This design was run with modified .lib files in place of the original ASAP7 PDK's. Gate delays, capacitances and power were changed (see the excerpt below), so these are not the results of the original ASAP7. The PDK's .lef, .gds and wire RC files are unchanged.

===== src/rtl/seq_divider.sv =====
// Iterative restoring divider: 2W-bit dividend / W-bit divisor, one quotient bit per clock.
// Start/Busy/Done handshake; results and divide-by-zero flag are held until the next completion.
module seq_divider #(
    parameter int W = 4
) (
    input  logic           clk,
    input  logic           rst_n,
    input  logic           start,
    input  logic [2*W-1:0] dividend,
    input  logic [W-1:0]   divisor,
    output logic [2*W-1:0] quotient,
    output logic [W-1:0]   remainder,
    output logic           busy,
    output logic           done,
    output logic           divzero
);

    localparam int CW = $clog2(2*W+1);

    typedef enum logic {IDLE, RUN} state_t;

    state_t         state_reg, state_next;
    logic [2*W-1:0] dvd_reg;
    logic [W-1:0]   dvs_reg;
    logic [W:0]     partial_reg;
    logic [2*W-1:0] quot_reg;
    logic [CW-1:0]  count_reg;
    logic [2*W-1:0] quotient_reg;
    logic [W-1:0]   remainder_reg;
    logic           done_reg;
    logic           divzero_reg;

    logic [W:0]     shifted;
    logic [W:0]     diff;
    logic           ge;
    logic           last;
    logic [W:0]     partial_next;
    logic [2*W-1:0] quot_next;

    // One restoring step: bring in the next dividend bit, subtract if it fits.
    always_comb begin
        shifted      = {partial_reg[W-1:0], dvd_reg[2*W-1]};
        diff         = shifted - {1'b0, dvs_reg};
        ge           = (shifted >= {1'b0, dvs_reg});
        partial_next = ge ? diff : shifted;
        quot_next    = {quot_reg[2*W-2:0], ge};
        last         = (count_reg == CW'(1));
    end

    always_ff @(posedge clk or negedge rst_n) begin
        if (!rst_n) begin
            state_reg <= IDLE;
        end else begin
            state_reg <= state_next;
        end
    end

    always_comb begin
        state_next = state_reg;
        if (state_reg == IDLE) begin
            if (start) begin
                state_next = RUN;
            end
        end else begin
            if (last) begin
                state_next = IDLE;
            end
        end
    end

    always_comb begin
        busy      = (state_reg == RUN);
        done      = done_reg;
        quotient  = quotient_reg;
        remainder = remainder_reg;
        divzero   = divzero_reg;
    end

    always_ff @(posedge clk or negedge rst_n) begin
        if (!rst_n) begin
            dvd_reg       <= '0;
            dvs_reg       <= '0;
            partial_reg   <= '0;
            quot_reg      <= '0;
            count_reg     <= '0;
            quotient_reg  <= '0;
            remainder_reg <= '0;
            done_reg      <= 1'b0;
            divzero_reg   <= 1'b0;
        end else begin
            done_reg <= 1'b0;
            if (state_reg == IDLE) begin
                if (start) begin
                    dvd_reg     <= dividend;
                    dvs_reg     <= divisor;
                    partial_reg <= '0;
                    quot_reg    <= '0;
                    count_reg   <= CW'(2*W);
                end
            end else begin
                dvd_reg     <= {dvd_reg[2*W-2:0], 1'b0};
                partial_reg <= partial_next;
                quot_reg    <= quot_next;
                count_reg   <= count_reg - CW'(1);
                if (last) begin
                    done_reg <= 1'b1;
                    // A zero divisor runs the full latency but reports a fixed result.
                    if (dvs_reg == '0) begin
                        quotient_reg  <= '1;
                        remainder_reg <= '0;
                        divzero_reg   <= 1'b1;
                    end else begin
                        quotient_reg  <= quot_next;
                        remainder_reg <= partial_next[W-1:0];
                        divzero_reg   <= 1'b0;
                    end
                end
            end
        end
    end

endmodule


===== config.mk =====
export PLATFORM = asap7
export DESIGN_NAME = seq_divider
export DESIGN_NICKNAME = d
export VERILOG_FILES = /design/src/rtl/seq_divider.sv
export SDC_FILE = /design/constraint.sdc
export NUM_CORES = 1
export LEC_CHECK = 0
export BC_NLDM_LIB_FILES = /design/modified/asap7sc7p5t_AO_RVT_FF_nldm_211120.lib /design/modified/asap7sc7p5t_INVBUF_RVT_FF_nldm_220122.lib /design/modified/asap7sc7p5t_OA_RVT_FF_nldm_211120.lib /design/modified/asap7sc7p5t_SIMPLE_RVT_FF_nldm_211120.lib /design/modified/asap7sc7p5t_SEQ_RVT_FF_nldm_220123.lib
export BUFFER_PORTS_ARGS = -buffer_cell BUFx4_ASAP7_75t_R
export CAP_MARGIN = 20
export CORE_MARGIN = 1.2
export CORE_UTILIZATION = 43
export CORNER = BC
export CTS_BUF_LIST = BUFx4_ASAP7_75t_R
export DETAILED_ROUTE_END_ITERATION = 12
export GPL_ROUTABILITY_DRIVEN = 1
export HOLD_SLACK_MARGIN = 6.0
export SLEW_MARGIN = 20
export SYNTH_ARGS = -nofsm -noshare
export SYNTH_HDL_FRONTEND = slang
export SYNTH_SLANG_ARGS = --single-unit

===== constraint.sdc =====
# times in ps, capacitances in fF
create_clock -name clk -period 210 [get_ports clk]
set_clock_uncertainty 15 [all_clocks]
set_input_delay 21 -clock clk [delete_from_list [all_inputs] [get_ports clk]]
set_output_delay 21 -clock clk [all_outputs]
set_load 1 [all_outputs]

===== asap7_excerpts/config.mk =====
# Excerpt of asap7/config.mk
# The design's config.mk overrides what is set with ?=.
export DONT_USE_CELLS          = *x1p*_ASAP7* *xp*_ASAP7*
export DONT_USE_CELLS          += SDF* ICG*
export IO_PLACER_H             ?= M4
export IO_PLACER_V             ?= M5
export MIN_ROUTING_LAYER       ?= M2
export MIN_CLK_ROUTING_LAYER   ?= M4
export MAX_ROUTING_LAYER       ?= M7

===== asap7_excerpts/tech.lef =====
# Excerpt of asap7/lef/asap7_tech_1x_201209.lef
LAYER M1
  TYPE ROUTING ;
  DIRECTION VERTICAL ;
  PITCH 0.036 ;
  WIDTH 0.018 ;
END M1
LAYER M2
  TYPE ROUTING ;
  DIRECTION HORIZONTAL ;
  WIDTH 0.018 ;
  PITCH 0.045 0.036 ;
END M2
LAYER M3
  TYPE ROUTING ;
  DIRECTION VERTICAL ;
  PITCH 0.036 ;
  WIDTH 0.018 ;
END M3
LAYER M4
  TYPE ROUTING ;
  DIRECTION HORIZONTAL ;
  PITCH 0.048 ;
  WIDTH 0.024 ;
END M4
LAYER M5
  TYPE ROUTING ;
  DIRECTION VERTICAL ;
  PITCH 0.048 ;
  WIDTH 0.024 ;
END M5
LAYER M6
  TYPE ROUTING ;
  DIRECTION HORIZONTAL ;
  PITCH 0.064 ;
  WIDTH 0.032 ;
END M6
LAYER M7
  TYPE ROUTING ;
  DIRECTION VERTICAL ;
  PITCH 0.064 ;
  WIDTH 0.032 ;
  TYPE ROUTING ;
  DIRECTION VERTICAL ;
END M7
# Excerpt of asap7/lef/asap7sc7p5t_28_R_1x_220121a.lef
SITE asap7sc7p5t
  CLASS CORE ;
  SIZE 0.054 BY 0.270 ;
END asap7sc7p5t

===== asap7_excerpts/setRC.tcl =====
# Excerpt of asap7/setRC.tcl
# Resistance in kohm and capacitance in fF, per um of wire. Final timing uses extracted values instead.
set_layer_rc -layer M2 -resistance 4.62311E-02 -capacitance 1.84542E-01
set_layer_rc -layer M3 -resistance 3.63251E-02 -capacitance 1.53955E-01
set_layer_rc -layer M4 -resistance 2.03083E-02 -capacitance 1.89434E-01
set_layer_rc -layer M5 -resistance 1.93005E-02 -capacitance 1.71593E-01
set_layer_rc -layer M6 -resistance 1.18619E-02 -capacitance 1.76146E-01
set_layer_rc -layer M7 -resistance 1.25311E-02 -capacitance 1.47030E-01
set_wire_rc -signal -resistance 3.23151E-02 -capacitance 1.73323E-01
set_wire_rc -clock -resistance 5.13971E-02 -capacitance 1.44549E-01

===== asap7_excerpts/modified/cells.lib =====
/* modified .lib (not the original values) */
/* An excerpt, not the whole library; the values are the modified ones that the flow read. Cells:
   for some kinds of gate, the type with the most total area after synthesis of run 1. It also
   covers part of the worst setup path after layout of run 1. Some of that path's arcs have their
   delay table, with only the index points near the path's slews and loads. Where several tables fit
   an arc's edges, the slowest sets its delay; tables that set no delay on this path are left out.
   The other tables are samples, cut to their first index points. Units and nominal conditions, the
   same in each file, are given once. Everything else is left out. */
/* /design/modified/asap7sc7p5t_AO_RVT_FF_nldm_211120.lib (modified) */
library (asap7sc7p5t_AO_RVT_FF_nldm_211120) {
  delay_model : table_lookup;
  capacitive_load_unit (1,ff);
  leakage_power_unit : "1pW";
  time_unit : "1ps";
  voltage_unit : "1V";
  nom_voltage : 0.77;
  lu_table_template (delay_template_7x7_x1) {
    variable_1 : input_net_transition;
    variable_2 : total_output_net_capacitance;
  }
  cell (AO21x1_ASAP7_75t_R) {
    area : 0.08748;
    pin (Y) {
      direction : output;
      function : "(A1 * A2) + (B)";
      timing () {
        related_pin : "A2";
        timing_sense : positive_unate;
        timing_type : combinational;
        cell_fall (delay_template_7x7_x1) {
          index_1 ("10, 20, 40");
          index_2 ("1.44, 2.88, 5.76");
          values ( \
            "22.1742, 27.0651, 36.0452", \
            "25.5885, 30.5211, 39.504", \
            "30.4535, 35.4359, 44.6152" \
          );
        }
      }
    }
    pin (A1) {
      direction : input;
      capacitance : 0.465006;
      rise_capacitance : 0.465006;
      fall_capacitance : 0.458698;
    }
    pin (A2) {
      direction : input;
      capacitance : 0.47563;
      rise_capacitance : 0.47563;
      fall_capacitance : 0.475501;
    }
    pin (B) {
      direction : input;
      capacitance : 0.475847;
      rise_capacitance : 0.470113;
      fall_capacitance : 0.475847;
    }
  }
  cell (AOI22x1_ASAP7_75t_R) {
    area : 0.1458;
    leakage_power () {
      value : 104.298;
    }
    pin (Y) {
      direction : output;
      function : "(!A1 * !B1) + (!A1 * !B2) + (!A2 * !B1) + (!A2 * !B2)";
    }
    pin (A1) {
      direction : input;
      capacitance : 0.899182;
      rise_capacitance : 0.899182;
      fall_capacitance : 0.88644;
    }
    pin (A2) {
      direction : input;
      capacitance : 1.00122;
      rise_capacitance : 1.00122;
      fall_capacitance : 1.0009;
    }
    pin (B1) {
      direction : input;
      capacitance : 0.827392;
      rise_capacitance : 0.826845;
      fall_capacitance : 0.827392;
    }
    pin (B2) {
      direction : input;
      capacitance : 0.93642;
      rise_capacitance : 0.925463;
      fall_capacitance : 0.93642;
    }
  }
}
/* /design/modified/asap7sc7p5t_INVBUF_RVT_FF_nldm_220122.lib (modified) */
library (asap7sc7p5t_INVBUF_RVT_FF_nldm_211120) {
  lu_table_template (delay_template_7x7_x1) {
    variable_1 : input_net_transition;
    variable_2 : total_output_net_capacitance;
  }
  cell (BUFx2_ASAP7_75t_R) {
    area : 0.0729;
    leakage_power () {
      value : 53.9267;
    }
    pin (Y) {
      direction : output;
      function : "A";
      timing () {
        related_pin : "A";
        timing_sense : positive_unate;
        timing_type : combinational;
        cell_rise (delay_template_7x7_x1) {
          index_1 ("5, 10, 20");
          index_2 ("1.44, 2.88");
          values ( \
            "16.6829, 19.6895", \
            "18.6875, 21.6865", \
            "22.24, 25.2203" \
          );
        }
      }
    }
    pin (A) {
      direction : input;
      capacitance : 0.530879;
      rise_capacitance : 0.530879;
      fall_capacitance : 0.53057;
    }
  }
  cell (INVx1_ASAP7_75t_R) {
    area : 0.04374;
    leakage_power () {
      value : 26.4191;
    }
    pin (Y) {
      direction : output;
      function : "!A";
    }
    pin (A) {
      direction : input;
      capacitance : 0.690553;
      rise_capacitance : 0.690515;
      fall_capacitance : 0.690553;
    }
  }
  cell (INVx2_ASAP7_75t_R) {
    area : 0.05832;
    pin (Y) {
      direction : output;
      function : "!A";
      timing () {
        related_pin : "A";
        timing_sense : negative_unate;
        timing_type : combinational;
        cell_fall (delay_template_7x7_x1) {
          index_1 ("20, 40");
          index_2 ("1.44, 2.88, 5.76");
          values ( \
            "6.53589, 9.15645, 13.1604", \
            "8.20234, 11.7439, 17.0901" \
          );
        }
      }
    }
    pin (A) {
      direction : input;
      capacitance : 1.33365;
      rise_capacitance : 1.33268;
      fall_capacitance : 1.33365;
    }
  }
}
/* /design/modified/asap7sc7p5t_OA_RVT_FF_nldm_211120.lib (modified) */
library (asap7sc7p5t_OA_RVT_FF_nldm_211120) {
  lu_table_template (delay_template_7x7_x1) {
    variable_1 : input_net_transition;
    variable_2 : total_output_net_capacitance;
  }
  power_lut_template (power_template_7x7_x1) {
    variable_1 : input_transition_time;
    variable_2 : total_output_net_capacitance;
  }
  cell (OAI21x1_ASAP7_75t_R) {
    area : 0.11664;
    leakage_power () {
      value : 84.2486;
    }
    pin (Y) {
      direction : output;
      function : "(!A1 * !A2) + (!B)";
      internal_power () {
        related_pin : "B";
        when : "(!A1 * A2)";
        rise_power (power_template_7x7_x1) {
          index_1 ("5, 10");
          index_2 ("0.72, 1.44");
          values ( \
            "0.56938, 0.58039", \
            "0.55619, 0.562834" \
          );
        }
      }
    }
    pin (A1) {
      direction : input;
      capacitance : 0.954192;
      rise_capacitance : 0.954192;
      fall_capacitance : 0.943188;
    }
    pin (A2) {
      direction : input;
      capacitance : 0.830768;
      rise_capacitance : 0.82976;
      fall_capacitance : 0.830768;
    }
    pin (B) {
      direction : input;
      capacitance : 1.06175;
      rise_capacitance : 1.06127;
      fall_capacitance : 1.06175;
    }
  }
  cell (OAI22x1_ASAP7_75t_R) {
    area : 0.1458;
    pin (Y) {
      direction : output;
      function : "(!A1 * !A2) + (!B1 * !B2)";
      timing () {
        related_pin : "B2";
        timing_sense : negative_unate;
        timing_type : combinational;
        when : "(A1 * A2 * !B1)";
        cell_rise (delay_template_7x7_x1) {
          index_1 ("10, 20, 40");
          index_2 ("0.72, 1.44");
          values ( \
            "9.82815, 11.5826", \
            "12.446, 14.4914", \
            "16.1276, 18.7603" \
          );
        }
      }
    }
    pin (A1) {
      direction : input;
      capacitance : 0.922183;
      rise_capacitance : 0.909593;
      fall_capacitance : 0.922183;
    }
    pin (A2) {
      direction : input;
      capacitance : 1.0281;
      rise_capacitance : 1.0281;
      fall_capacitance : 1.02736;
    }
    pin (B1) {
      direction : input;
      capacitance : 0.85038;
      rise_capacitance : 0.849318;
      fall_capacitance : 0.85038;
    }
    pin (B2) {
      direction : input;
      capacitance : 0.96193;
      rise_capacitance : 0.96193;
      fall_capacitance : 0.949264;
    }
  }
}
/* /design/modified/asap7sc7p5t_SIMPLE_RVT_FF_nldm_211120.lib (modified) */
library (asap7sc7p5t_SIMPLE_RVT_FF_nldm_250407) {
  lu_table_template (delay_template_7x7) {
    variable_1 : input_net_transition;
    variable_2 : total_output_net_capacitance;
  }
  power_lut_template (power_template_7x7) {
    variable_1 : input_transition_time;
    variable_2 : total_output_net_capacitance;
  }
  cell (AND3x1_ASAP7_75t_R) {
    area : 0.08748;
    cell_leakage_power : 45.7824;
    leakage_power () {
      value : 45.7824;
    }
    pin (Y) {
      direction : output;
      function : "(A * B * C)";
      timing () {
        related_pin : "A";
        timing_sense : positive_unate;
        timing_type : combinational;
        cell_rise (delay_template_7x7) {
          index_1 ("5, 10, 20");
          index_2 ("0.72, 1.44, 2.88");
          values ( \
            "19.4016, 22.5549, 27.9393", \
            "20.9484, 24.0841, 29.4601", \
            "24.0144, 27.1666, 32.5595" \
          );
        }
      }
    }
    pin (A) {
      direction : input;
      capacitance : 0.496525;
      rise_capacitance : 0.495841;
      fall_capacitance : 0.496525;
    }
    pin (B) {
      direction : input;
      capacitance : 0.46546;
      rise_capacitance : 0.46546;
      fall_capacitance : 0.45697;
    }
    pin (C) {
      direction : input;
      capacitance : 0.490517;
      rise_capacitance : 0.490517;
      fall_capacitance : 0.481443;
    }
  }
  cell (FAx1_ASAP7_75t_R) {
    area : 0.20412;
    cell_leakage_power : 78.5322;
    leakage_power () {
      value : 78.5322;
    }
    pin (CON) {
      direction : output;
      function : "(!A * !B) + (!A * !CI) + (!B * !CI)";
      timing () {
        related_pin : "A";
        timing_sense : negative_unate;
        timing_type : combinational;
        cell_rise (delay_template_7x7) {
          index_1 ("5, 10");
          index_2 ("0.72, 1.44, 2.88");
          values ( \
            "17.8385, 22.639, 32.1344", \
            "19.5585, 24.3751, 33.8987" \
          );
        }
      }
    }
    pin (SN) {
      direction : output;
      function : "(A * B * !CI) + (A * !B * CI) + (!A * B * CI) + (!A * !B * !CI)";
    }
    pin (A) {
      direction : input;
      capacitance : 1.61419;
      rise_capacitance : 1.61419;
      fall_capacitance : 1.61271;
    }
    pin (B) {
      direction : input;
      capacitance : 1.77116;
      rise_capacitance : 1.76858;
      fall_capacitance : 1.77116;
    }
    pin (CI) {
      direction : input;
      capacitance : 1.30452;
      rise_capacitance : 1.30274;
      fall_capacitance : 1.30452;
    }
  }
  cell (NAND2x1_ASAP7_75t_R) {
    area : 0.08748;
    cell_leakage_power : 42.3532;
    leakage_power () {
      value : 42.3532;
    }
    pin (Y) {
      direction : output;
      function : "(!A) + (!B)";
      timing () {
        related_pin : "A";
        timing_sense : negative_unate;
        timing_type : combinational;
        cell_rise (delay_template_7x7) {
          index_1 ("5, 10");
          index_2 ("0.72, 1.44");
          values ( \
            "7.98759, 10.0499", \
            "9.6758, 11.7504" \
          );
        }
      }
      internal_power () {
        related_pin : "B";
        rise_power (power_template_7x7) {
          index_1 ("5, 10");
          index_2 ("0.72, 1.44, 2.88");
          values ( \
            "0.32115, 0.351121, 0.378543", \
            "0.292908, 0.318911, 0.349155" \
          );
        }
      }
    }
    pin (A) {
      direction : input;
      capacitance : 1.02503;
      rise_capacitance : 1.02503;
      fall_capacitance : 0.993044;
    }
    pin (B) {
      direction : input;
      capacitance : 1.02652;
      rise_capacitance : 1.02499;
      fall_capacitance : 1.02652;
    }
  }
  cell (NOR2x1_ASAP7_75t_R) {
    area : 0.08748;
    cell_leakage_power : 41.2856;
    leakage_power () {
      value : 41.2856;
    }
    pin (Y) {
      direction : output;
      function : "(!A * !B)";
      timing () {
        related_pin : "A";
        timing_sense : negative_unate;
        timing_type : combinational;
        cell_rise (delay_template_7x7) {
          index_1 ("5, 10");
          index_2 ("0.72, 1.44");
          values ( \
            "5.69748, 7.28375", \
            "6.72087, 8.35777" \
          );
        }
      }
    }
    pin (A) {
      direction : input;
      capacitance : 1.1766;
      rise_capacitance : 1.13697;
      fall_capacitance : 1.1766;
    }
    pin (B) {
      direction : input;
      capacitance : 1.19253;
      rise_capacitance : 1.19253;
      fall_capacitance : 1.19041;
    }
  }
  cell (OR3x1_ASAP7_75t_R) {
    area : 0.08748;
    cell_leakage_power : 69.1664;
    leakage_power () {
      value : 69.1664;
    }
    pin (Y) {
      direction : output;
      function : "(A) + (B) + (C)";
      timing () {
        related_pin : "A";
        timing_sense : positive_unate;
        timing_type : combinational;
        cell_rise (delay_template_7x7) {
          index_1 ("5, 10, 20");
          index_2 ("0.72, 1.44, 2.88");
          values ( \
            "8.38785, 10.1355, 13.4113", \
            "9.56945, 11.3193, 14.6014", \
            "11.1834, 12.9585, 16.2855" \
          );
        }
      }
    }
    pin (A) {
      direction : input;
      capacitance : 0.62101;
      rise_capacitance : 0.62101;
      fall_capacitance : 0.619844;
    }
    pin (B) {
      direction : input;
      capacitance : 0.582528;
      rise_capacitance : 0.571387;
      fall_capacitance : 0.582528;
    }
    pin (C) {
      direction : input;
      capacitance : 0.613955;
      rise_capacitance : 0.601505;
      fall_capacitance : 0.613955;
    }
  }
  cell (TIEHIx1_ASAP7_75t_R) {
    area : 0.04374;
    cell_leakage_power : 0.726471;
    leakage_power () {
      value : 0.726471;
    }
    pin (H) {
      direction : output;
      function : "1";
    }
  }
  cell (XNOR2x1_ASAP7_75t_R) {
    area : 0.17496;
    cell_leakage_power : 128.295;
    leakage_power () {
      value : 128.295;
    }
    pin (Y) {
      direction : output;
      function : "(A * B) + (!A * !B)";
      timing () {
        related_pin : "A";
        timing_sense : positive_unate;
        timing_type : combinational;
        when : "B";
        cell_fall (delay_template_7x7) {
          index_1 ("10, 20, 40");
          index_2 ("1.44, 2.88");
          values ( \
            "18.0137, 21.2952", \
            "20.9435, 24.3174", \
            "25.3265, 28.7571" \
          );
        }
      }
    }
    pin (A) {
      direction : input;
      capacitance : 1.49629;
      rise_capacitance : 1.45656;
      fall_capacitance : 1.49629;
    }
    pin (B) {
      direction : input;
      capacitance : 1.51232;
      rise_capacitance : 1.49961;
      fall_capacitance : 1.51232;
    }
  }
}
/* /design/modified/asap7sc7p5t_SEQ_RVT_FF_nldm_220123.lib (modified) */
library (asap7sc7p5t_SEQ_RVT_FF_nldm_220123) {
  lu_table_template (delay_template_7x7) {
    variable_1 : input_net_transition;
    variable_2 : total_output_net_capacitance;
  }
  power_lut_template (passive_power_template_7x1) {
    variable_1 : input_transition_time;
  }
  cell (DFFASRHQNx1_ASAP7_75t_R) {
    area : 0.37908;
    leakage_power () {
      value : 137.283;
    }
    pin (QN) {
      direction : output;
      function : "IQN";
      timing () {
        related_pin : "CLK";
        timing_sense : non_unate;
        timing_type : rising_edge;
        cell_rise (delay_template_7x7) {
          index_1 ("20, 40");
          index_2 ("1.44, 2.88, 5.76");
          values ( \
            "43.815, 49.5303, 59.0157", \
            "47.6632, 53.38, 62.8647" \
          );
        }
      }
    }
    pin (CLK) {
      direction : input;
      capacitance : 0.483026;
      rise_capacitance : 0.483026;
      fall_capacitance : 0.48284;
      internal_power () {
        when : "(!D * !RESETN * !SETN * !QN)";
        rise_power (passive_power_template_7x1) {
          index_1 ("5, 10");
          values ( \
            "0.54858, 0.540642" \
          );
        }
      }
    }
    pin (D) {
      direction : input;
      capacitance : 0.598492;
      rise_capacitance : 0.598492;
      fall_capacitance : 0.595691;
    }
    pin (RESETN) {
      direction : input;
      capacitance : 0.770793;
      rise_capacitance : 0.770793;
      fall_capacitance : 0.768291;
    }
    pin (SETN) {
      direction : input;
      capacitance : 1.11788;
      rise_capacitance : 1.11563;
      fall_capacitance : 1.11788;
    }
    ff (IQN,IQNN) {
      clear : "!SETN";
      clocked_on : "CLK";
      next_state : "!D";
      preset : "!RESETN";
    }
  }
}

Results with the modified .lib:
The excerpt's cells in the synthesized netlist of run 1
Instances and area: DFFASRHQNx1 (count 42, total area 15.921 um2); OAI21x1 (count 12, total area 1.400 um2); NAND2x1 (count 15, total area 1.312 um2); OR3x1 (count 13, total area 1.137 um2); INVx1 (count 25, total area 1.094 um2); AOI22x1 (count 7, total area 1.021 um2); AO21x1 (count 11, total area 0.962 um2); BUFx2 (count 11, total area 0.802 um2); AND3x1 (count 9, total area 0.787 um2); OAI22x1 (count 3, total area 0.437 um2); XNOR2x1 (count 2, total area 0.350 um2); FAx1 (count 1, total area 0.204 um2); NOR2x1 (count 1, total area 0.087 um2); INVx2 (count 1, total area 0.058 um2); TIEHIx1 (count 1, total area 0.044 um2); types not in the excerpt (14) (count 35, total area 4.184 um2); all cells (count 189, total area 29.802 um2).

Worst setup path after layout of run 1, arc by arc
Extracted parasitics: loads include the wires, and delays are computed at the effective capacitance, not at the whole load.

Kind: reg2reg. Clock arrival at the launching flip-flop: 54.0 ps.

Arcs: DFFASRHQNx1 (arc CLK to QN, transitions rise to rise, input wire delay 0.0 ps, slew at the input 22.0 ps, output load 2.76 fF, arc delay 49.3 ps); INVx2 (arc A to Y, transitions rise to fall, input wire delay 0.2 ps, slew at the input 26.4 ps, output load 2.20 fF, arc delay 8.5 ps); AO22x2 (arc B2 to Y, transitions fall to fall, input wire delay 0.1 ps, slew at the input 10.8 ps, output load 1.02 fF, arc delay 25.0 ps); AO221x2 (arc B1 to Y, transitions fall to fall, input wire delay 0.1 ps, slew at the input 9.8 ps, output load 2.66 fF, arc delay 35.4 ps); AO21x1 (arc A2 to Y, transitions fall to fall, input wire delay 0.2 ps, slew at the input 17.7 ps, output load 1.69 fF, arc delay 25.6 ps); XNOR2x1 (arc A to Y, transitions fall to fall, input wire delay 0.2 ps, slew at the input 15.7 ps, output load 1.96 fF, arc delay 20.9 ps); OAI22x1 (arc B2 to Y, transitions fall to rise, input wire delay 0.1 ps, slew at the input 15.7 ps, output load 0.74 fF, arc delay 11.3 ps).

Data arrival time: 230.9 ps. Required time: 236.3 ps. Path slack: 5.4 ps.

Results with the modified .lib:
==> Flow_metrics.wiki, run 1 <==
{| class="wikitable"
! Metric !! Value
|-
| Start of the worst register-to-register path || dvs_reg[0]$_DFFE_PN0P_
|-
| Power share of the combinational group || 45.6%
|-
| Register bit total from synthesis || 42
|-
| Min Clock Period, post-route || 205 ps
|-
| Violation count after the first detailed-route iteration || 78
|-
| Worst Max-Slew Pin Slew || 171 ps
|-
| Via count of the routed design || 2067
|-
| Class of the worst hold path || in -> reg
|-
| Full die area || 115 µm²
|-
| Fraction of power consumed by the clock network || 8.0%
|-
| Number of failing hold endpoints at the final stage || 0
|-
| Distinct cell type count after synthesis || 29
|-
| Status || complete, no violations
|-
| Critical path start-end classification || reg -> reg
|-
| Clock slew at reported path FFs || 22 ps
|-
| Total power per unit cell area || 53100 mW/mm²
|-
| Setup TNS || 0 ps
|-
| Sequential cell fraction of total power || 46.4%
|-
| Worst-case register-to-register setup slack || 5 ps
|-
| Worst hold margin || 9.74 ps
|-
| Worst EP arrival || 231 ps
|-
| Maxcap violations || 0
|-
| Critical path cell sequence || INVx2, AO22x2, AO221x2, AO21x1, XNOR2x1, OAI22x1
|-
| Horizontal extent of the die || 10.7 µm
|-
| Count of standard-cell rows || 30
|-
| Post-route M2 wirelength || 206 µm
|-
| Net count, final || 308
|-
| End of the worst register-to-register path || remainder[2]$_DFFE_PN0P_
|-
| Global-route wire length before repair || 884 µm
|-
| Number of global-route vias before repair || 1924
|-
| Routed Antenna Nets || 0
|-
| Remaining global-route overflow || 0
|-
| FMAX || 4890 MHz
|-
| Maximum cell stage delay along the critical path || 49 ps
|-
| First element of the critical path || dvs_reg[0]$_DFFE_PN0P_
|-
| Number of instances in the synthesized netlist || 189
|-
| M3 Track Usage GR || 11.8%
|-
| Period Utilization, post-route || 97.4%
|-
| Fraction of final layout cells with drive strength greater than 1 || 33.6%
|-
| Unrepaired setup endpoints after global routing || no
|-
| Worst Reg2Reg Path Length in Cells || 6
|-
| Detailed-route vias per instance || 5.87
|-
| TritonCTS clock tree || done
|-
| Detailed-routed wire length on M3 || 247 µm
|-
| DIE HEIGHT || 10.7 µm
|-
| Worst-case clock buffer depth || 2
|-
| Busiest metal layer after global routing || M2
|-
| Power dissipated by switching net loads || 0.551 mW
|-
| Residual DRC || 0
|-
| Number of sinks handled by clock tree synthesis || 42
|-
| Clk Latency, worst-skew pair || 54 ps
|-
| GRT Resource Usage Total || 5.94%
|-
| Final setup violation count || 0
|-
| Fin. max-slew vios || 0
|-
| Clock buffers created by TritonCTS || 5
|-
| Cell-internal power || 1.52 mW
|-
| Crit path max fanout || 4
|-
| Global routing usage on M4 || 2.62%
|-
| Area growth, synth to finish || 30.8%
|-
| Beginning of the worst hold path || dividend[0]
|-
| Startpoint type of the worst setup path || flop
|-
| Post-Synthesis Cell Area || 29.8 µm²
|-
| Mean area per synthesized cell || 0.158 µm²
|-
| Routed WL || 512 µm
|-
| Global-route M2 utilization || 13.3%
|-
| RePlAce Congestion || 0.527
|-
| Util after Layout || 58.3%
|-
| Number of port buffers || 29
|-
| Number of inserted diodes || 0
|-
| Setup crit end || remainder[2]$_DFFE_PN0P_
|-
| Switching power as a share of total power || 26.6%
|-
| M4 Routed Length || 46 µm
|-
| Worst vdd rail ir drop || 10.1 mV
|-
| Count of yosys warnings during synthesis || 1
|-
| Number of detailed-routing iterations run before antenna repair || 2
|-
| Root Buffer Master || BUFx4
|-
| Count of boundary I/O pins || 30
|-
| Leak pwr || 13.7 nW
|-
| Part of the Yosys area used for sequential elements || 53.4%
|-
| Relative slew slack || 46.7%
|-
| CORE AREA || 66.9 µm²
|-
| Post-DP HPWL || 366 µm
|-
| Crit. End Element || flop
|-
| Largest net degree at the start of global routing || 43
|-
| Library cell contributing the largest single delay on the critical path || DFFASRHQNx1
|-
| Worst Hold Depth || 4
|-
| Initial Util || 44.5%
|-
| Design Power || 2.07 mW
|-
| CTS H-Tree Depth || 2
|-
| Drt wl/cell || 1.45 µm
|-
| Data required time at the worst endpoint || 236 ps
|}
## how the worst min path moves through the flow
stage,end,slack [ps]
detailed placement,remainder[0]$_DFFE_PN0P_,22
global route,dvd_reg[0]$_DFFE_PN0P_,9
global placement,remainder[0]$_DFFE_PN0P_,21
CTS,dvd_reg[0]$_DFFE_PN0P_,9
floorplan,busy$_DFF_PN0_,-11
finish,dvd_reg[0]$_DFFE_PN0P_,10
## cell families (layout without fill, tap and decap cells)
logic type	count (synthesis)	after routing	share of synthesized area [%]
buf+inv	37	99	6.56
fa+ha+maj	1	1	0.685
xor+xnor	6	6	3.33
flops	42	42	53.4
compound gates	58	58	22.7
simple gates	44	44	13.1
other cells	1	42	0.147
## layout by cell type, fill, tap and decap left out, types with 3 or more instances in the layout
cell,instances
AND3x1,9
AO21x1,11
AOI21x1,8
AOI22x1,7
BUFx2,27
BUFx3,10
BUFx4,34
DFFASRHQNx1,42
INVx1,25
NAND2x1,15
OA211x2,8
OA21x2,5
OAI21x1,12
OAI22x1,3
OR3x1,13
TIEHIx1,42
## routing by layer
layer / share of wire, % / up-vias
M1: - / 795
M2: 40 / 1184
M3: 48 / 76
M4: 9.0 / 12
M5: 2.1 / 0
M6: 0 / 0
M7: 0 / -
## final cells by class
type                            instances  area, µm²
Fill cell                             364       27.9
Sequential cell                        42       15.9
Multi-Input combinational cell        109       11.9
Timing Repair Buffer                   66       5.80
Tie cell                               42       1.84
Tap cell                               60       1.75
Inverter                               26       1.17
Clock buffer                            5      0.510
Clock inverter                          2      0.117
## cell usage after synthesis
library cell	n	share of area (%)
AND2x2	2	0.59
AND3x1	9	2.6
AND4x1	1	0.34
AND4x2	1	0.39
AO21x1	11	3.2
AO221x2	1	0.54
AO22x1	1	0.44
AO22x2	1	0.49
AOI21x1	8	3.1
AOI22x1	7	3.4
BUFx2	11	2.7
DFFASRHQNx1	42	53
FAx1	1	0.68
INVx1	25	3.7
INVx2	1	0.20
NAND2x1	15	4.4
NOR2x1	1	0.29
OA211x2	8	3.1
OA21x2	5	1.7
OA22x2	1	0.49
OAI21x1	12	4.7
OAI22x1	3	1.5
OR2x2	1	0.29
OR3x1	13	3.8
OR4x1	1	0.34
TIEHIx1	1	0.15
XNOR2x1	2	1.2
XNOR2x2	2	1.1
XOR2x2	2	1.1
## worst max-delay path, delay by kind of cell, from the launching register on
family / cells / cell delay (ps)
DFF: 1 / 49
buffers and inverters: 1 / 9
AOI/OAI and AO/OA: 4 / 97
xor gates and xnor gates: 1 / 21
## per-stage QoR
step / area [µm²] / setup slack [ps] / std cells
floorplan: 31.6 / 8.95 / 230
detailed placement: 36.2 / 7.42 / 316
global route: 39.0 / 0.796 / 352
CTS: 39.0 / 3.96 / 352
global placement: 36.2 / 9.27 / 316
finish: 39.0 / 5.38 / 352
## power groups by stage
stage	Sequential [mW]	Clock, mW	Combinational (mW)
global placement	0.981	0	0.917
global route	0.973	0.177	0.989
finish	0.961	0.165	0.945
detailed placement	0.983	0	0.924
CTS	0.962	0.168	0.953
floorplan	0.967	0	0.731
## repair_timing
action                     CTS  global route
pin swaps                    0             5
hold endpoints to repair    67             0
setup buffers                2             0
resized for setup            1             0
setup endpoints to repair    1             3
hold buffers                27             0
Power figures use the tool's default switching activity.
==> inputs of run 2 (changes only) <==
==> constraint.sdc (replaced) <==
# times in ps, capacitances in fF
create_clock -name clk -period 210 [get_ports clk]
set_clock_uncertainty 15 [all_clocks]
set_input_delay 31.5 -clock clk [delete_from_list [all_inputs] [get_ports clk]]
set_output_delay 31.5 -clock clk [all_outputs]
set_load 1 [all_outputs]
Results with the modified .lib:
==> run 2 against run 1 <==
Compared with the run above:
- count of clock-buffer cells in the layout increased by 2
- combinational power decreased by 0.4%
- core utilization shrank 0.96 points
- critical path depth shrank 1
- hold slack better by 1.6 ps
- maximum frequency down 0.65%
- critical path type unchanged
==> Flow_metrics.wiki, run 2 (synthesis gave the netlist of run 1 again) <==
{| class="wikitable"
! Metric !! Value
|-
| Detailed-route vias per instance || 5.94 (was 5.87)
|-
| Number of port buffers || 29 (unchanged)
|-
| Data required time at the worst endpoint || 237 ps (was 236 ps)
|-
| Crit. End Element || flop (unchanged)
|-
| CORE AREA || 66.9 µm² (unchanged)
|-
| Relative slew slack || 47.0% (was 46.7%)
|-
| Post-DP HPWL || 361 µm (was 366 µm)
|-
| Total area of sequential cells || 15.9 µm² (unchanged)
|-
| Largest net degree at the start of global routing || 43 (unchanged)
|-
| Global-route wire length before repair || 891 µm (was 884 µm)
|-
| Class of the worst hold path || in -> reg (unchanged)
|-
| Count of standard-cell rows || 30 (unchanged)
|-
| M4 Routed Length || 48 µm (was 46 µm)
|-
| Dpl cell area || 36.2 µm² (unchanged)
|-
| Unrepaired setup endpoints after global routing || no (unchanged)
|-
| Fin. max-slew vios || 0 (unchanged)
|-
| Worst-case register-to-register setup slack || 4 ps (was 5 ps)
|-
| Routed Antenna Nets || 0 (unchanged)
|-
| Filler cell count in the final layout || 370 (was 364)
|-
| Number of global-route vias before repair || 1972 (was 1924)
|-
| DIE HEIGHT || 10.7 µm (unchanged)
|-
| Total power per unit cell area || 54700 mW/mm² (was 53100 mW/mm²)
|-
| Area of all placed cells without fillers || 38.3 µm² (was 39.0 µm²)
|-
| Detailed-routed wire length on M3 || 251 µm (was 247 µm)
|-
| Maxcap violations || 0 (unchanged)
|-
| Startpoint type of the worst setup path || flop (unchanged)
|-
| Sequential cell fraction of total power || 45.8% (was 46.4%)
|-
| Period Utilization, post-route || 98.1% (was 97.4%)
|-
| Routed WL || 518 µm (was 512 µm)
|-
| Status || complete, no violations (unchanged)
|-
| Final setup violation count || 0 (unchanged)
|-
| Clk Latency, worst-skew pair || 55 ps (was 54 ps)
|-
| Full die area || 115 µm² (unchanged)
|-
| RePlAce Congestion || 0.530 (was 0.527)
|-
| Leak pwr || 13.5 nW (was 13.7 nW)
|-
| Crit path max fanout || 4 (unchanged)
|-
| Number of sinks handled by clock tree synthesis || 42 (unchanged)
|-
| Residual DRC || 0 (unchanged)
|-
| Count of boundary I/O pins || 30 (unchanged)
|-
| Post-route M2 wirelength || 205 µm (was 206 µm)
|-
| Horizontal extent of the die || 10.7 µm (unchanged)
|-
| Power share of the combinational group || 44.9% (was 45.6%)
|-
| Worst vdd rail ir drop || 9.32 mV (was 10.1 mV)
|-
| Switching power as a share of total power || 26.4% (was 26.6%)
|-
| FMAX || 4860 MHz (was 4890 MHz)
|-
| GRT Resource Usage Total || 6.04% (was 5.94%)
|-
| Number of detailed-routing iterations run before antenna repair || 3 (was 2)
|-
| Min Clock Period, post-route || 206 ps (was 205 ps)
|-
| Commonest cells after routing, fill and taps aside || 42 x DFFASRHQNx1, 42 x TIEHIx1, 36 x BUFx4 (was 42 x DFFASRHQNx1, 42 x TIEHIx1, 34 x BUFx4)
|-
| Via count of the routed design || 2033 (was 2067)
|-
| Fraction of power consumed by the clock network || 9.3% (was 8.0%)
|-
| Cell-internal power || 1.54 mW (was 1.52 mW)
|-
| TritonCTS clock tree || done (unchanged)
|-
| Worst Max-Slew Pin Slew || 170 ps (was 171 ps)
|-
| Clock buffers created by TritonCTS || 5 (unchanged)
|-
| Remaining global-route overflow || 0 (unchanged)
|-
| Net count, final || 297 (was 308)
|-
| Design Power || 2.10 mW (was 2.07 mW)
|-
| Worst EP arrival || 233 ps (was 231 ps)
|-
| Power dissipated by switching net loads || 0.554 mW (was 0.551 mW)
|-
| Initial Util || 44.5% (unchanged)
|-
| Drt wl/cell || 1.51 µm (was 1.45 µm)
|-
| Setup TNS || 0 ps (unchanged)
|-
| CTS H-Tree Depth || 2 (unchanged)
|-
| Number of failing hold endpoints at the final stage || 0 (unchanged)
|-
| Root Buffer Master || BUFx4 (unchanged)
|-
| Fraction of final layout cells with drive strength greater than 1 || 31.6% (was 33.6%)
|-
| Worst-case clock buffer depth || 2 (unchanged)
|-
| Clock slew at reported path FFs || 23 ps (was 22 ps)
|-
| Area growth, synth to finish || 28.7% (was 30.8%)
|-
| Multi-input gate area in the final layout || 11.9 µm² (unchanged)
|-
| Critical path start-end classification || reg -> reg (unchanged)
|-
| Violation count after the first detailed-route iteration || 101 (was 78)
|-
| Number of inserted diodes || 0 (unchanged)
|}
## run 2: cell types whose count changed in the layout (fill, tap and decap cells not counted), sizes merged
cell | before | now
BUF | 71 | 62
INV | 28 | 27
## run 2: layer usage
metal	vias to the layer above	GRT usage (%)	part of all wire, %
M1	774	-	-
M2	1166	13.0	40
M3	77	12.1	48
M4	16	2.62	9.3
M5	0	1.90	2.3
M6	0	0	0
M7	-	0	0
## run 2: cell type report
cell class	instances	share of cell area [%]
Tap cell	60	4.56
Inverter	26	3.04
Clock buffer	7	1.86
Sequential cell	42	41.5
Timing Repair Buffer	55	13.0
Clock inverter	1	0.190
Tie cell	42	4.79
Multi-Input combinational cell	109	31.0
## run 2: power groups by stage
stage	clock, mW	sequential [mW]	combinational (mW)
after floorplan	0	0.967	0.731
after global placement	0	0.979	0.919
after detailed placement	0	0.979	0.925
after CTS	0.197	0.961	0.941
after global routing	0.206	0.971	0.988
final	0.195	0.960	0.941
## run 2: worst max-delay path, stage by stage (launching register included)
cell         delay, ps
DFFASRHQNx1         51
AO22x2              32
AO221x2             35
AO21x1              27
XNOR2x1             21
OAI22x1             12
## run 2: repair_timing
| action | 4_1_cts | 5_1_grt |
|---|---|---|
| setup buffers | 1 | 1 |
| endpoints found under the setup margin | 1 | 2 |
| gates cloned | 0 | 0 |
| resized for setup | 1 | 0 |
| hold buffers | 16 | 0 |
| endpoints found under the hold margin | 55 | 0 |
## run 2: per-stage QoR
step           setup WS, ps  instances  hold slack [ps]  util (%)
2_1_floorplan          8.95        230          -0.0652         -
3_3_place_gp           8.94        316             21.3      54.1
3_5_place_dp           7.46        316             21.4      54.1
4_1_cts                4.66        341             11.1      57.2
5_1_grt               0.231        342             11.0      57.3
6_report               4.05        342             11.3      57.3
## run 2: worst paths after layout
kind                                                from                  endpoint  depth (start not counted)
worst max register to register    dvd_reg[7]$_DFFE_PN0P_  remainder[2]$_DFFE_PN0P_                          5
worst max-delay path              dvd_reg[7]$_DFFE_PN0P_  remainder[2]$_DFFE_PN0P_                          5
max in group asynchronous                          rst_n  count_reg[2]$_DFFE_PN0P_                          3
worst min-delay path                         dividend[5]    dvd_reg[5]$_DFFE_PN0P_                          5
min in group asynchronous                          rst_n            done$_DFF_PN0_                          3
worst min register to register  remainder[0]$_DFFE_PN0P_  remainder[0]$_DFFE_PN0P_                          1
==> inputs of run 3 (changes only) <==
--- a/config.mk
+++ b/config.mk
@@ -9,12 +9,13 @@
 export BUFFER_PORTS_ARGS = -buffer_cell BUFx4_ASAP7_75t_R
 export CAP_MARGIN = 20
 export CORE_MARGIN = 1.2
-export CORE_UTILIZATION = 43
+export CORE_UTILIZATION = 55
 export CORNER = BC
 export CTS_BUF_LIST = BUFx4_ASAP7_75t_R
 export DETAILED_ROUTE_END_ITERATION = 12
 export GPL_ROUTABILITY_DRIVEN = 1
 export HOLD_SLACK_MARGIN = 6.0
+export PLACE_DENSITY = 0.78
 export SLEW_MARGIN = 20
 export SYNTH_ARGS = -nofsm -noshare
 export SYNTH_HDL_FRONTEND = slang
Results with the modified .lib:
==> run 3 against run 2 <==
Compared with the run above:
- final cell count fell by 2.6%
- maximum frequency rose by 1.1%
- core utilization rose by 17 points
- via count rose by 0.93%
- count of clock-buffer cells in the layout did not move
- register-to-register slack improved by 2 ps
- highest routed layer unchanged
==> Flow_metrics.wiki, run 3 (synthesis gave the netlist of run 1 again) <==
{| class="wikitable"
! Metric !! Value
|-
| Util after Layout || 74.3% (was 57.3%)
|-
| Area of all placed cells without fillers || 38.0 µm² (was 38.3 µm²)
|-
| Worst vdd rail ir drop || 8.81 mV (was 9.32 mV)
|-
| Switching power as a share of total power || 26.3% (was 26.4%)
|-
| GRT Resource Usage Total || 6.86% (was 6.04%)
|-
| Critical path cell sequence || AO22x2, AO221x2, AO21x1, XNOR2x1, OAI22x1 (unchanged)
|-
| Library cell contributing the largest single delay on the critical path || DFFASRHQNx1 (unchanged)
|-
| DIE HEIGHT || 9.76 µm (was 10.7 µm)
|-
| Filler cell count in the final layout || 274 (was 370)
|-
| Area growth, synth to finish || 27.6% (was 28.7%)
|-
| TritonCTS clock tree || done (unchanged)
|-
| Fraction of power consumed by the clock network || 8.8% (was 9.3%)
|-
| Number of global-route vias before repair || 1929 (was 1972)
|-
| RePlAce Congestion || 0.548 (was 0.530)
|-
| Worst Reg2Reg Path Length in Cells || 5 (unchanged)
|-
| CTS H-Tree Depth || 2 (unchanged)
|-
| Maxcap violations || 0 (unchanged)
|-
| Horizontal extent of the die || 9.76 µm (was 10.7 µm)
|-
| Worst Hold Depth || 5 (unchanged)
|-
| Path length in cells of the critical path || 5 (unchanged)
|-
| Critical path start-end classification || reg -> reg (unchanged)
|-
| Number of failing hold endpoints at the final stage || 0 (unchanged)
|-
| Maximum cell stage delay along the critical path || 52 ps (was 51 ps)
|-
| Number of port buffers || 29 (unchanged)
|-
| Sequential cell fraction of total power || 46.0% (was 45.8%)
|-
| Clock buffers created by TritonCTS || 5 (unchanged)
|-
| Worst-case register-to-register setup slack || 6 ps (was 4 ps)
|-
| Largest net degree at the start of global routing || 43 (unchanged)
|-
| Worst path buffer plus inverter count || 0 (unchanged)
|-
| Number of inserted diodes || 0 (unchanged)
|-
| FMAX || 4910 MHz (was 4860 MHz)
|-
| Status || complete, no violations (unchanged)
|-
| Dpl cell area || 36.1 µm² (was 36.2 µm²)
|-
| Relative slew slack || 46.8% (was 47.0%)
|-
| Setup ws final || 6.34 ps (was 4.05 ps)
|-
| Fraction of final layout cells with drive strength greater than 1 || 31.3% (was 31.6%)
|-
| Count of standard-cell rows || 26 (was 30)
|-
| Remaining global-route overflow || 0 (unchanged)
|-
| Crit. End Element || flop (unchanged)
|-
| Unrepaired setup endpoints after global routing || no (unchanged)
|-
| Power dissipated by switching net loads || 0.549 mW (was 0.554 mW)
|-
| Clk Latency, worst-skew pair || 54 ps (was 55 ps)
|-
| Post-DP HPWL || 366 µm (was 361 µm)
|-
| Drt wl/cell || 1.53 µm (was 1.51 µm)
|-
| Delay-heaviest family, CP || compound AO/OA/AOI/OAI gates (unchanged)
|-
| Final setup violation count || 0 (unchanged)
|-
| Leak pwr || 13.4 nW (was 13.5 nW)
|-
| Routed Antenna Nets || 0 (unchanged)
|-
| Commonest cells after routing, fill and taps aside || 42 x DFFASRHQNx1, 42 x TIEHIx1, 36 x BUFx4 (unchanged)
|-
| Initial Util || 58.2% (was 44.5%)
|-
| Post-placement cell count || 309 (was 316)
|-
| Violation count after the first detailed-route iteration || 72 (was 101)
|-
| Worst Max-Slew Pin Slew || 170 ps (about the same)
|-
| Count of boundary I/O pins || 30 (unchanged)
|-
| Residual DRC || 0 (unchanged)
|-
| Crit path max fanout || 5 (was 4)
|-
| Global-route wire length before repair || 870 µm (was 891 µm)
|-
| Number of sinks handled by clock tree synthesis || 42 (unchanged)
|-
| Min Clock Period, post-route || 204 ps (was 206 ps)
|-
| Period Utilization, post-route || 97.0% (was 98.1%)
|-
| Full die area || 95.3 µm² (was 115 µm²)
|-
| Setup TNS || 0 ps (unchanged)
|-
| Worst setup slack after placement || 6.98 ps (was 7.46 ps)
|-
| Routed WL || 508 µm (was 518 µm)
|-
| Clock slew at reported path FFs || 21 ps (was 23 ps)
|-
| Net count, final || 297 (unchanged)
|-
| Worst-case clock buffer depth || 2 (unchanged)
|-
| Number of detailed-routing iterations run before antenna repair || 4 (was 3)
|-
| Startpoint type of the worst setup path || flop (unchanged)
|-
| CORE AREA || 51.2 µm² (was 66.9 µm²)
|-
| Worst EP arrival || 231 ps (was 233 ps)
|-
| Class of the worst hold path || in -> reg (unchanged)
|-
| Detailed-route vias per instance || 6.16 (was 5.94)
|-
| Total power per unit cell area || 54900 mW/mm² (was 54700 mW/mm²)
|-
| Fin. max-slew vios || 0 (unchanged)
|-
| Via count of the routed design || 2052 (was 2033)
|-
| Power share of the combinational group || 45.2% (was 44.9%)
|-
| Root Buffer Master || BUFx4 (unchanged)
|-
| Post-route non-filler standard cell count || 333 (was 342)
|-
| Data required time at the worst endpoint || 238 ps (was 237 ps)
|-
| Cell-internal power || 1.54 mW (about the same)
|}
-- run 3: cell types whose count changed in the layout (fill, tap and decap cells not counted) --
cell	previous run	this run
INVx3	1	0
-- run 3: final timing paths --
kind | startpoint | end
max | partial_reg[0]$_DFFE_PN0P_ | remainder[0]$_DFFE_PN0P_
min | dividend[5] | dvd_reg[5]$_DFFE_PN0P_
min in group asynchronous | rst_n | count_reg[2]$_DFFE_PN0P_
min reg2reg | remainder[0]$_DFFE_PN0P_ | remainder[0]$_DFFE_PN0P_
max in group asynchronous | rst_n | quot_reg[6]$_DFFE_PN0P_
max reg2reg | partial_reg[0]$_DFFE_PN0P_ | remainder[0]$_DFFE_PN0P_
-- run 3: layout make-up --
class,instances,area (µm²),share of cell area [%]
Sequential cell,42,15.9,41.9
Inverter,26,1.17,3.07
Tie cell,42,1.84,4.83
Multi-Input combinational cell,109,11.9,31.2
Clock buffer,7,0.714,1.88
Tap cell,52,1.52,3.99
Timing Repair Buffer,55,5.00,13.1
-- run 3: per-layer routing --
layer | global-route usage, % | wire [µm] | up-vias
M7 | 0 | 0 | -
M6 | 0 | 0 | 0
M5 | 2.52 | 20 | 0
M4 | 2.43 | 53 | 17
M3 | 14.2 | 262 | 129
M2 | 14.3 | 172 | 1133
M1 | - | - | 773
-- run 3: worst reg2reg max path, stage by stage (launching register included) --
cell         delay, ps
DFFASRHQNx1         52
AO22x2              31
AO221x2             36
AO21x1              27
XNOR2x1             21
OAI22x1             11
-- run 3: stage by stage --
step	hold slack (ps)	total power [mW]
3_5_place_dp	21.4	1.91
4_1_cts	12.3	2.09
2_1_floorplan	-0.0652	1.70
3_3_place_gp	21.2	1.90
6_report	12.6	2.09
5_1_grt	12.7	2.15
-- run 3: repair_timing --
action	in CTS	in global routing
setup endpoints to repair	1	2
resized for setup	1	0
hold endpoints to repair	55	0
setup buffers	0	1
hold buffers	16	0
-- run 3: power groups by stage --
stage | clock (mW) | combinational, mW | sequential (mW)
final | 0.184 | 0.943 | 0.961
after CTS | 0.185 | 0.940 | 0.961
after global routing | 0.194 | 0.986 | 0.971
after global placement | 0 | 0.923 | 0.974
after detailed placement | 0 | 0.931 | 0.977
after floorplan | 0 | 0.731 | 0.967
